**src/rtl/pc_sequencer_if.sv**
```systemverilog
`default_nettype none
// ============================================================================
//  Module   : pc_sequencer_if
//  Purpose  : Bundles the sequencer's control-unit, PC and instruction-memory
//             signals. The slave modport is the sequencer view; the master
//             modport is the view of the surrounding control unit, PC and
//             memory.
//  Revision : 1.0 - initial release
// ============================================================================
interface pc_sequencer_if;
    logic [7:0] Pc_atual;
    logic [7:0] Proximo_pc;
    logic       Mem_req;
    logic       Mem_ack;
    logic       Fetch_valid;
    logic       Exec_done;
    logic       Stall;
    logic       Branch_taken;
    logic [7:0] Branch_offset;
    logic       Jump;
    logic [7:0] Jump_addr;
    logic       Halt;
    logic       Call;
    logic       Ret;
    logic [2:0] Estado;
    logic       Erro;

    modport master (
        output Pc_atual, Mem_ack, Exec_done, Stall, Branch_taken,
               Branch_offset, Jump, Jump_addr, Halt, Call, Ret,
        input  Proximo_pc, Mem_req, Fetch_valid, Estado, Erro
    );

    modport slave (
        input  Pc_atual, Mem_ack, Exec_done, Stall, Branch_taken,
               Branch_offset, Jump, Jump_addr, Halt, Call, Ret,
        output Proximo_pc, Mem_req, Fetch_valid, Estado, Erro
    );
endinterface
`default_nettype wire

```
**src/rtl/pc_sequencer.sv**
```systemverilog
`default_nettype none
// ============================================================================
//  Module   : pc_sequencer
//  Purpose  : Control FSM sequencing an 8-bit PC through fetch, execute and
//             update phases, with instruction-memory handshake, fetch timeout
//             and next-PC selection (halt / jump / branch / sequential).
//  Options  : PC_SEQUENCER_CALL_STACK_EN adds a STACK_DEPTH-entry return
//             address stack driven by Call/Ret. Without it Call/Ret are
//             ignored and no stack storage exists.
//  Revision : 1.0 - initial release
// ============================================================================
module pc_sequencer #(
    parameter logic [7:0] RESET_VECTOR = 8'h00,
    parameter int         MEM_TIMEOUT  = 15,
    parameter int         STACK_DEPTH  = 4
) (
    input  wire logic     Clock,
    input  wire logic     Reset_n,
    pc_sequencer_if.slave bus
);

    typedef enum logic [2:0] {
        S_IDLE   = 3'd0,
        S_FETCH  = 3'd1,
        S_EXEC   = 3'd2,
        S_UPDATE = 3'd3,
        S_HALT   = 3'd4
    } state_t;

    // Last counter value before the timeout fires (counter starts at 0).
    localparam logic [7:0] C_TMO_LAST = 8'(MEM_TIMEOUT - 1);

    state_t     r_state, w_state_nxt;
    logic [7:0] r_pc, w_pc_nxt;
    logic       r_req, w_req_nxt;
    logic       r_fv, w_fv_nxt;
    logic       r_erro, w_erro_nxt;
    logic [7:0] r_cnt, w_cnt_nxt;

`ifdef PC_SEQUENCER_CALL_STACK_EN
    localparam int SPW  = $clog2(STACK_DEPTH + 1);
    localparam int IDXW = (STACK_DEPTH > 1) ? $clog2(STACK_DEPTH) : 1;
    localparam logic [SPW-1:0] C_SP_FULL = SPW'(STACK_DEPTH);

    logic [7:0]     r_stack [STACK_DEPTH];
    logic [SPW-1:0] r_sp;
    logic           w_push, w_pop;
    logic [IDXW-1:0] w_top_idx, w_wr_idx;

    assign w_top_idx = IDXW'(r_sp - SPW'(1));
    assign w_wr_idx  = IDXW'(r_sp);
`else
    logic w_unused_call_ret;
    assign w_unused_call_ret = bus.Call | bus.Ret;
`endif

    // State and registered outputs; reset forces everything back at once.
    always_ff @(posedge Clock or negedge Reset_n) begin
        if (!Reset_n) begin
            r_state <= S_IDLE;
            r_pc    <= RESET_VECTOR;
            r_req   <= 1'b0;
            r_fv    <= 1'b0;
            r_erro  <= 1'b0;
            r_cnt   <= 8'd0;
        end else begin
            r_state <= w_state_nxt;
            r_pc    <= w_pc_nxt;
            r_req   <= w_req_nxt;
            r_fv    <= w_fv_nxt;
            r_erro  <= w_erro_nxt;
            r_cnt   <= w_cnt_nxt;
        end
    end

`ifdef PC_SEQUENCER_CALL_STACK_EN
    // Stack pointer moves on accepted pushes/pops only.
    always_ff @(posedge Clock or negedge Reset_n) begin
        if (!Reset_n)
            r_sp <= '0;
        else if (w_push)
            r_sp <= r_sp + SPW'(1);
        else if (w_pop)
            r_sp <= r_sp - SPW'(1);
    end

    // Return-address storage needs no reset; the pointer guards it.
    always_ff @(posedge Clock) begin
        if (w_push)
            r_stack[w_wr_idx] <= 8'(bus.Pc_atual + 8'd1);
    end
`endif

    // Next-state and next-output selection; Stall freezes the active phases.
    always_comb begin
        w_state_nxt = r_state;
        w_pc_nxt    = r_pc;
        w_req_nxt   = r_req;
        w_fv_nxt    = 1'b0;
        w_erro_nxt  = r_erro;
        w_cnt_nxt   = r_cnt;
`ifdef PC_SEQUENCER_CALL_STACK_EN
        w_push      = 1'b0;
        w_pop       = 1'b0;
`endif
        case (r_state)
            S_IDLE: begin
                // Vector is already on Proximo_pc, so the PC has loaded it
                // by the time the first fetch is issued.
                w_pc_nxt    = RESET_VECTOR;
                w_cnt_nxt   = 8'd0;
                w_req_nxt   = 1'b1;
                w_state_nxt = S_FETCH;
            end
            S_FETCH: begin
                if (!bus.Stall) begin
                    if (bus.Mem_ack) begin
                        w_req_nxt   = 1'b0;
                        w_fv_nxt    = 1'b1;
                        w_cnt_nxt   = 8'd0;
                        w_state_nxt = S_EXEC;
                    end else if (r_cnt == C_TMO_LAST) begin
                        w_req_nxt   = 1'b0;
                        w_erro_nxt  = 1'b1;
                        w_state_nxt = S_HALT;
                    end else begin
                        w_cnt_nxt   = r_cnt + 8'd1;
                    end
                end
            end
            S_EXEC: begin
                if (!bus.Stall && bus.Exec_done)
                    w_state_nxt = S_UPDATE;
            end
            S_UPDATE: begin
                if (!bus.Stall) begin
                    w_state_nxt = S_FETCH;
                    w_req_nxt   = 1'b1;
                    if (bus.Halt) begin
                        w_pc_nxt    = bus.Pc_atual;
                        w_req_nxt   = 1'b0;
                        w_state_nxt = S_HALT;
                    end
`ifdef PC_SEQUENCER_CALL_STACK_EN
                    else if (bus.Call) begin
                        if (r_sp == C_SP_FULL) begin
                            w_erro_nxt  = 1'b1;
                            w_req_nxt   = 1'b0;
                            w_state_nxt = S_HALT;
                        end else begin
                            w_push   = 1'b1;
                            w_pc_nxt = bus.Jump_addr;
                        end
                    end else if (bus.Ret) begin
                        if (r_sp == '0) begin
                            w_erro_nxt  = 1'b1;
                            w_req_nxt   = 1'b0;
                            w_state_nxt = S_HALT;
                        end else begin
                            w_pop    = 1'b1;
                            w_pc_nxt = r_stack[w_top_idx];
                        end
                    end
`endif
                    else if (bus.Jump)
                        w_pc_nxt = bus.Jump_addr;
                    else if (bus.Branch_taken)
                        // 8-bit add of the two's-complement offset equals the
                        // sign-extended add taken modulo 256.
                        w_pc_nxt = bus.Pc_atual + bus.Branch_offset;
                    else
                        w_pc_nxt = bus.Pc_atual + 8'd1;
                end
            end
            S_HALT: begin
                w_req_nxt = 1'b0;
            end
            default: begin
                w_req_nxt   = 1'b0;
                w_state_nxt = S_IDLE;
            end
        endcase
    end

    assign bus.Proximo_pc  = r_pc;
    assign bus.Mem_req     = r_req;
    assign bus.Fetch_valid = r_fv;
    assign bus.Erro        = r_erro;
    assign bus.Estado      = r_state;

endmodule
`default_nettype wire

```
**src/flat_wrapper.sv**
```systemverilog
// flat-port wrapper written by rule: the top's interface ports become plain ports
module pc_sequencer_flat 
#(
    parameter logic [7:0] RESET_VECTOR = 8'h00,
    parameter int         MEM_TIMEOUT  = 15,
    parameter int         STACK_DEPTH  = 4
)
  (Clock, Reset_n, bus_Pc_atual, bus_Mem_ack, bus_Exec_done, bus_Stall, bus_Branch_taken, bus_Branch_offset, bus_Jump, bus_Jump_addr, bus_Halt, bus_Call, bus_Ret, bus_Proximo_pc, bus_Mem_req, bus_Fetch_valid, bus_Estado, bus_Erro);
  pc_sequencer_if bus_i ();
  input  wire logic Clock;
  input  wire logic Reset_n;
  input wire logic [$bits(bus_i.Pc_atual)-1:0] bus_Pc_atual;
  input wire logic [$bits(bus_i.Mem_ack)-1:0] bus_Mem_ack;
  input wire logic [$bits(bus_i.Exec_done)-1:0] bus_Exec_done;
  input wire logic [$bits(bus_i.Stall)-1:0] bus_Stall;
  input wire logic [$bits(bus_i.Branch_taken)-1:0] bus_Branch_taken;
  input wire logic [$bits(bus_i.Branch_offset)-1:0] bus_Branch_offset;
  input wire logic [$bits(bus_i.Jump)-1:0] bus_Jump;
  input wire logic [$bits(bus_i.Jump_addr)-1:0] bus_Jump_addr;
  input wire logic [$bits(bus_i.Halt)-1:0] bus_Halt;
  input wire logic [$bits(bus_i.Call)-1:0] bus_Call;
  input wire logic [$bits(bus_i.Ret)-1:0] bus_Ret;
  output wire logic [$bits(bus_i.Proximo_pc)-1:0] bus_Proximo_pc;
  output wire logic [$bits(bus_i.Mem_req)-1:0] bus_Mem_req;
  output wire logic [$bits(bus_i.Fetch_valid)-1:0] bus_Fetch_valid;
  output wire logic [$bits(bus_i.Estado)-1:0] bus_Estado;
  output wire logic [$bits(bus_i.Erro)-1:0] bus_Erro;
  assign bus_i.Pc_atual = bus_Pc_atual;
  assign bus_i.Mem_ack = bus_Mem_ack;
  assign bus_i.Exec_done = bus_Exec_done;
  assign bus_i.Stall = bus_Stall;
  assign bus_i.Branch_taken = bus_Branch_taken;
  assign bus_i.Branch_offset = bus_Branch_offset;
  assign bus_i.Jump = bus_Jump;
  assign bus_i.Jump_addr = bus_Jump_addr;
  assign bus_i.Halt = bus_Halt;
  assign bus_i.Call = bus_Call;
  assign bus_i.Ret = bus_Ret;
  assign bus_Proximo_pc = bus_i.Proximo_pc;
  assign bus_Mem_req = bus_i.Mem_req;
  assign bus_Fetch_valid = bus_i.Fetch_valid;
  assign bus_Estado = bus_i.Estado;
  assign bus_Erro = bus_i.Erro;
  pc_sequencer #(.RESET_VECTOR(RESET_VECTOR), .MEM_TIMEOUT(MEM_TIMEOUT), .STACK_DEPTH(STACK_DEPTH)) u_core (.Clock(Clock), .Reset_n(Reset_n), .bus(bus_i));
endmodule
```
**config.mk**
```make
export PLATFORM = asap7
export DESIGN_NAME = pc_sequencer_flat
export DESIGN_NICKNAME = d
export VERILOG_FILES = /design/src/rtl/pc_sequencer_if.sv /design/src/rtl/pc_sequencer.sv /design/src/flat_wrapper.sv
export SDC_FILE = /design/constraint.sdc
export NUM_CORES = 1
export LEC_CHECK = 0
export BUFFER_PORTS_ARGS = -buffer_cell BUFx2_ASAP7_75t_R
export CAP_MARGIN = 20
export CORE_ASPECT_RATIO = 1.5
export CORE_MARGIN = 1
export CORE_UTILIZATION = 30
export CORNER = TC
export CTS_BUF_LIST = BUFx4_ASAP7_75t_R
export CTS_CLUSTER_SIZE = 14
export DETAILED_ROUTE_END_ITERATION = 7
export GPL_TIMING_DRIVEN = 0
export PLACE_DENSITY_LB_ADDON = 0.3
export SYNTH_ARGS = -nofsm -noshare
export SYNTH_HDL_FRONTEND = slang
export SYNTH_SLANG_ARGS = --single-unit
```
**constraint.sdc**
```tcl
# times in ps, capacitances in fF
create_clock -name Clock -period 437 [get_ports Clock]
set_input_delay 87.4 -clock Clock [delete_from_list [all_inputs] [get_ports Clock]]
set_output_delay 87.4 -clock Clock [all_outputs]
set_load 0.5 [all_outputs]
```
==> reports/results.ini, run 1 <==
[timing]
clock_skew_ps = 2.64
setup_tns_ps = 0
layout_min_cycle_time_ps = 328
maxSlewViolCount = 0
fmax_mhz = 3050
worst_pin_slew_ps = 95.7
slew_headroom = 0.701
setup_viol = 0
rsz0062_at_grt = false
min_period_over_period = 0.750
hold_viol_final = 0

[synthesis]
synth_top_area_share = 0.305
ys_seq_elements = 22
avgSynthCellArea_um2 = 0.124
ys.flop_type = DFFASRHQNx1
synth.cell_area_um2 = 27.4
ys_seq_area_frac = 0.305
yosys.area.top_type = DFFASRHQNx1
yosys-top-cells-area = DFFASRHQNx1 30%, AO21x1 8.3%, NAND2x1 6.1%
synthCells = 220
ys_warn_count = 1
yosysUniqueCellTypes = 36
async_reset_ff_frac = 1.00

[floorplanning]
start_util = 0.305
io_pins = 48
core_area_um2 = 89.7
die_w_um = 9.80
row_count = 43
die_h_um = 13.7
dieArea_um2 = 134

[final_layout]
drive_gt1_frac = 0.371
finalNonFillerCells = 372
nNetsFinal = 323
diodes = 0
synthToLayoutAreaGrowth_pct = 24.8
postLayoutCellArea_um2 = 34.2
nFillCells = 513

[clocking]
clk_pin_slew_ps = 23
ctsResizeCount = 0
clock_latency_ps = 52
postCtsSetupRepairBufs = 0
cts_buffer_depth = 2
cts_buffers = 3
cts_hold_buf = 0
htreeDepth = 1
cts_tree = done
cts_sinks = 22
cts_root_buf = BUFx4

[pwr]
powerDensity_nw_per_um2 = 9450
ir_worst_vdd_uv = 1790
leakagePower_uw = 0.0221

[worst_setup_path]
crit_required_ps = 486
start_kind = input pin
critical_path_class = input pin to flip-flop
path_max_fanout = 10
worstPathArrival_ps = 376
critPathCaptureType = flip-flop

[drt]
drc = 0
first_pass_iters = 3
dr_wl_m4_um = 35
wire_per_inst_um = 1.50
routed_via_density = 5.69
drtAntennaViolNets = 0
wirelength_m2_um = 191
drt_iter0_drc = 35
routed-wl-m3_um = 307
vias = 2115
drt-total-wl_um = 557

[placed_design]
place_congestion = 0.561
port_buffers = 42
place_area_um2 = 33.9
place_inst = 369
hpwl_um = 478

[global_route]
grt_pass1_vias = 2145
track_usage = 0.0523
grt_max_degree = 23
gr-total-overflow = 0
grt_pass1_wl_um = 955

[run]
maxCapViolCount = 0

[outcome]
status = complete, no violations

[min_path]
min-delay-path-class = input pin to asynchronous set/reset pin

-- stage by stage --
stage	worst slack, ps	util	hold slack [ps]	total power, uW
floorplan	98.6	-	56.0	253
global placement	51.1	0.378	58.9	295
detailed placement	50.3	0.378	61.3	296
CTS	107	0.381	46.3	326
global route	96.1	0.381	46.6	340
finish	109	0.381	44.5	323
-- layout by cell type, fill, tap and decap left out, types with 2 or more instances in the layout --
cell type    synthesis  routed
XNOR2x2              9       9
AO22x1               7       7
AO32x1               3       3
NAND2x1             19      19
OAI21x1              4       4
OR3x1                7       7
DFFASRHQNx1         22      22
OR4x1                4       4
AO211x2              2       2
BUFx3                3       3
OA211x2              7       7
TIEHIx1              1      22
INVx1               27      27
AO21x1              26      26
OR2x2                6       6
AND3x1              12      12
NOR2x1              10      10
AOI21x1              3       3
XOR2x2               2       2
OA22x2               2       2
AND4x1               8       8
BUFx2                6      48
AND2x2              11      11
BUFx4                0       3
OA21x2               7       7
-- layout make-up --
cell class / instances / area, um2 / area share
multi-input combinational: 158 / 16.8 / 0.491
sequential: 22 / 8.34 / 0.244
timing repair buffer: 42 / 3.06 / 0.0896
tap: 86 / 2.51 / 0.0734
inverter: 28 / 1.27 / 0.0371
buffer: 11 / 0.962 / 0.0282
tie: 22 / 0.962 / 0.0282
clock buffer: 3 / 0.306 / 0.00896
-- cell families after synthesis --
logic type / after synthesis / synth area share
other: 1 / 0.00160
AOI/OAI and AO/OA: 66 / 0.271
xor gates and xnor gates: 12 / 0.0708
buffers and inverters: 39 / 0.0815
DFF: 22 / 0.305
and+or+nand+nor: 78 / 0.258
adders and majority gates: 2 / 0.0122
-- worst max-delay path, cell delays in order --
cell,delay (ps)
BUFx2,23
BUFx3,32
NAND2x1,17
FAx1,43
OA21x2,33
AO22x1,28
OR2x2,23
XNOR2x2,33
OA211x2,31
AO21x1,22
-- registers in the layout, indices dropped and copies added (netlist names) --
signal and flops:
u_core.bus.Fetch_valid 1, u_core.bus.Mem_req 1, u_core.bus.Erro 1, u_core.bus.Estado 3
u_core.bus.Proximo_pc 8, u_core.r_cnt 8
-- Yosys cell counts, drive strengths merged (7+ instances only) --
library cell and instances:
XNOR2 9, NOR2 10, OR3 7, INV 28
OA21 7, AO21 27, OA211 7, AO22 8
NAND2 19, AND2 11, DFFASRHQN 22, BUF 11
AND4 8, AND3 12
-- path summary, 6_finish.rpt --
| check | startpoint | to | slack [ps] | cells past startpoint |
|---|---|---|---|---|
| worst max-delay path | bus_Branch_taken | u_core.bus.Proximo_pc[4] | 109 | 10 |
| min in group Clock | bus_Mem_ack | u_core.bus.Fetch_valid | 56 | 2 |
| worst max register to register | u_core.bus.Estado[1] | u_core.r_cnt[7] | 140 | 7 |
| worst min-delay path | Reset_n | u_core.r_cnt[2] | 45 | 1 |
| max in group asynchronous | Reset_n | u_core.bus.Proximo_pc[7] | 369 | 1 |
| worst min register to register | u_core.bus.Proximo_pc[1] | u_core.bus.Proximo_pc[1] | 59 | 1 |
-- where the power goes --
part | switching, uW | total [uW] | internal, uW | leakage [uW]
combinational | 99.3 | 199 | 99.6 | 0.0182
sequential | 13.9 | 93.9 | 80.0 | 0.00353
clock | 17.4 | 30.0 | 12.6 | 0.000358
-- per-layer routing --
metal,vias to the layer above,share of wire,track usage
M7,-,0,0
M4,24,0.063,0.0147
M5,0,0.043,0.0174
M3,75,0.55,0.120
M6,0,0,0
M2,1149,0.34,0.0994
M1,867,-,-
Note: power is estimated with default switching activity, not from simulation.
==> run 2: changes to the inputs <==
Clock period 437 ps to 290 ps, I/O delays scaled along.
==> run 2 against run 1 <==
Compared with the run above: worst hold slack lost 33 ps; worst setup slack lost 100 ps; critical path depth shrank 3; utilization grew 0.57 points; die area is the same; routed wire length grew 0.18%; first-iteration DRC count is the same; clock power grew 59%; cell area grew 1.5%; critical endpoint is now u_core.r_cnt[7].
==> reports/results.ini, run 2 (same netlist as run 1, synthesis figures left out) <==
[outcome]
status = complete, no violations

[final_layout]
drive_gt1_frac = 0.388
finalNonFillerCells = 375
layout.cells.most_common = BUFx2
diodes = 0
layout_common_cells = 47 x BUFx2, 26 x INVx1, 26 x AO21x1, 22 x DFFASRHQNx1, 22 x TIEHIx1
synthToLayoutAreaGrowth_pct = 26.7
nNetsFinal = 325

[drt]
drt_iter0_drc = 35
drtAntennaViolNets = 0
first_pass_iters = 2
dr_wl_m4_um = 33
vias = 2177
routed-wl-m3_um = 303
wirelength_m2_um = 196
routed_via_density = 5.81
drt-total-wl_um = 558
drc = 0
wire_per_inst_um = 1.49

[placed_design]
place_inst = 369
hpwl_um = 475
port_buffers = 42
place_congestion = 0.556

[timing]
setup_viol = 0
rsz0062_at_grt = false
slew_headroom = 0.699
hold_ws_ps = 11.9
worst_pin_slew_ps = 96.2
hold_viol_final = 0
min_period_over_period = 0.979
layout_min_cycle_time_ps = 284
clock_skew_ps = 2.83
maxSlewViolCount = 0
setup_tns_ps = 0
fmax_mhz = 3520

[min_path]
min-delay-path-class = input pin to asynchronous set/reset pin

[global_route]
grt_pass1_wl_um = 940
gr-total-overflow = 0
track_usage = 0.0522
grt_max_degree = 23
grt_pass1_vias = 2177

[floorplanning]
core_area_um2 = 89.7
start_util = 0.305
dieArea_um2 = 134
die_w_um = 9.80
io_pins = 48
die_h_um = 13.7
row_count = 43

[worst_setup_path]
start_kind = flip-flop
crit_buf_inv = 1
crit_required_ps = 328
crit_family = simple AND/OR/NAND/NOR gates
worstPathArrival_ps = 322
critical_path_class = flip-flop to flip-flop
cpMaxStageDelayCell = DFFASRHQNx1
path_max_fanout = 10
crit_top_cell = OR3x1
path_cells = BUFx3 -> NAND2x1 -> AO21x2 -> OR3x1 -> OR3x1 -> XOR2x2 -> AND2x2
critPathCaptureType = flip-flop
r2r_start = u_core.bus.Estado[2]
r2r-end = u_core.r_cnt[7]
r2r_cells = 7
max_stage_delay_ps = 58
r2r_setup_slack_ps = 6

[run]
maxCapViolCount = 0

[clocking]
htreeDepth = 1
clock_latency_ps = 53
cts_tree = done
cts_hold_buf = 0
cts_buffers = 3
cts_sinks = 22
cts_buffer_depth = 2
clk_pin_slew_ps = 24
cts_root_buf = BUFx4

[pwr]
ir_worst_vdd_uv = 3090
leakagePower_uw = 0.0230
powerDensity_nw_per_um2 = 14200
finalPower_uw = 493

run 2: cell types whose count changed in the layout (fill, tap and decap cells not counted), sizes merged:
| cell | before | now |
|---|---|---|
| INV | 28 | 29 |
| BUF | 56 | 58 |
run 2: layer usage:
metal  up-vias  global-route usage  part of all wire
M7           -                   0                 0
M6           0                   0                 0
M5           0              0.0195             0.045
M4          24              0.0138             0.059
M3          99               0.120              0.54
M2        1181              0.0972              0.35
M1         873                   -                 -
run 2: where the power goes:
part | switching (uW) | internal (uW) | leakage, uW | total, uW
registers | 21.2 | 120 | 0.00353 | 142
logic | 151 | 152 | 0.0191 | 304
clock network | 27.8 | 19.7 | 0.000409 | 47.6
total | 200 | 292 | 0.0230 | 493
run 2: worst max path at each step:
stage | from | endpoint | slack [ps] | cells after the start
3_5_place_dp | bus_Branch_taken | u_core.bus.Proximo_pc[4] | -50 | 10
3_3_place_gp | bus_Branch_taken | u_core.bus.Proximo_pc[4] | -50 | 10
2_1_floorplan | bus_Branch_taken | u_core.bus.Proximo_pc[4] | 2 | 9
4_1_cts | u_core.bus.Estado[1] | u_core.r_cnt[7] | 6 | 7
6_report | u_core.bus.Estado[2] | u_core.r_cnt[7] | 6 | 7
5_1_grt | u_core.bus.Estado[2] | u_core.r_cnt[7] | 0.8 | 7
run 2: per-stage QoR:
stage	setup WS (ps)	area, um2	utilization
2_1_floorplan	2.32	28.6	-
6_report	6.01	34.7	0.387
4_1_cts	6.02	34.6	0.386
3_3_place_gp	-50.0	34.1	0.381
3_5_place_dp	-49.6	34.1	0.381
5_1_grt	0.844	34.7	0.387
run 2: timing repair:
action,in CTS,in global routing
setup buffers,1,1
setup endpoints to repair,1,2
resized for setup,0,1
pin swaps,1,1
run 2: final cells by class:
type	count	area, um2
fillers	495	55.0
multi-input cells	158	16.8
flip-flops and latches	22	8.34
repair buffers	44	3.24
well taps	86	2.51
inverters	28	1.28
plain buffers	11	1.15
tie cells	22	0.962
clock buffers	3	0.306
clock inverters	1	0.0583
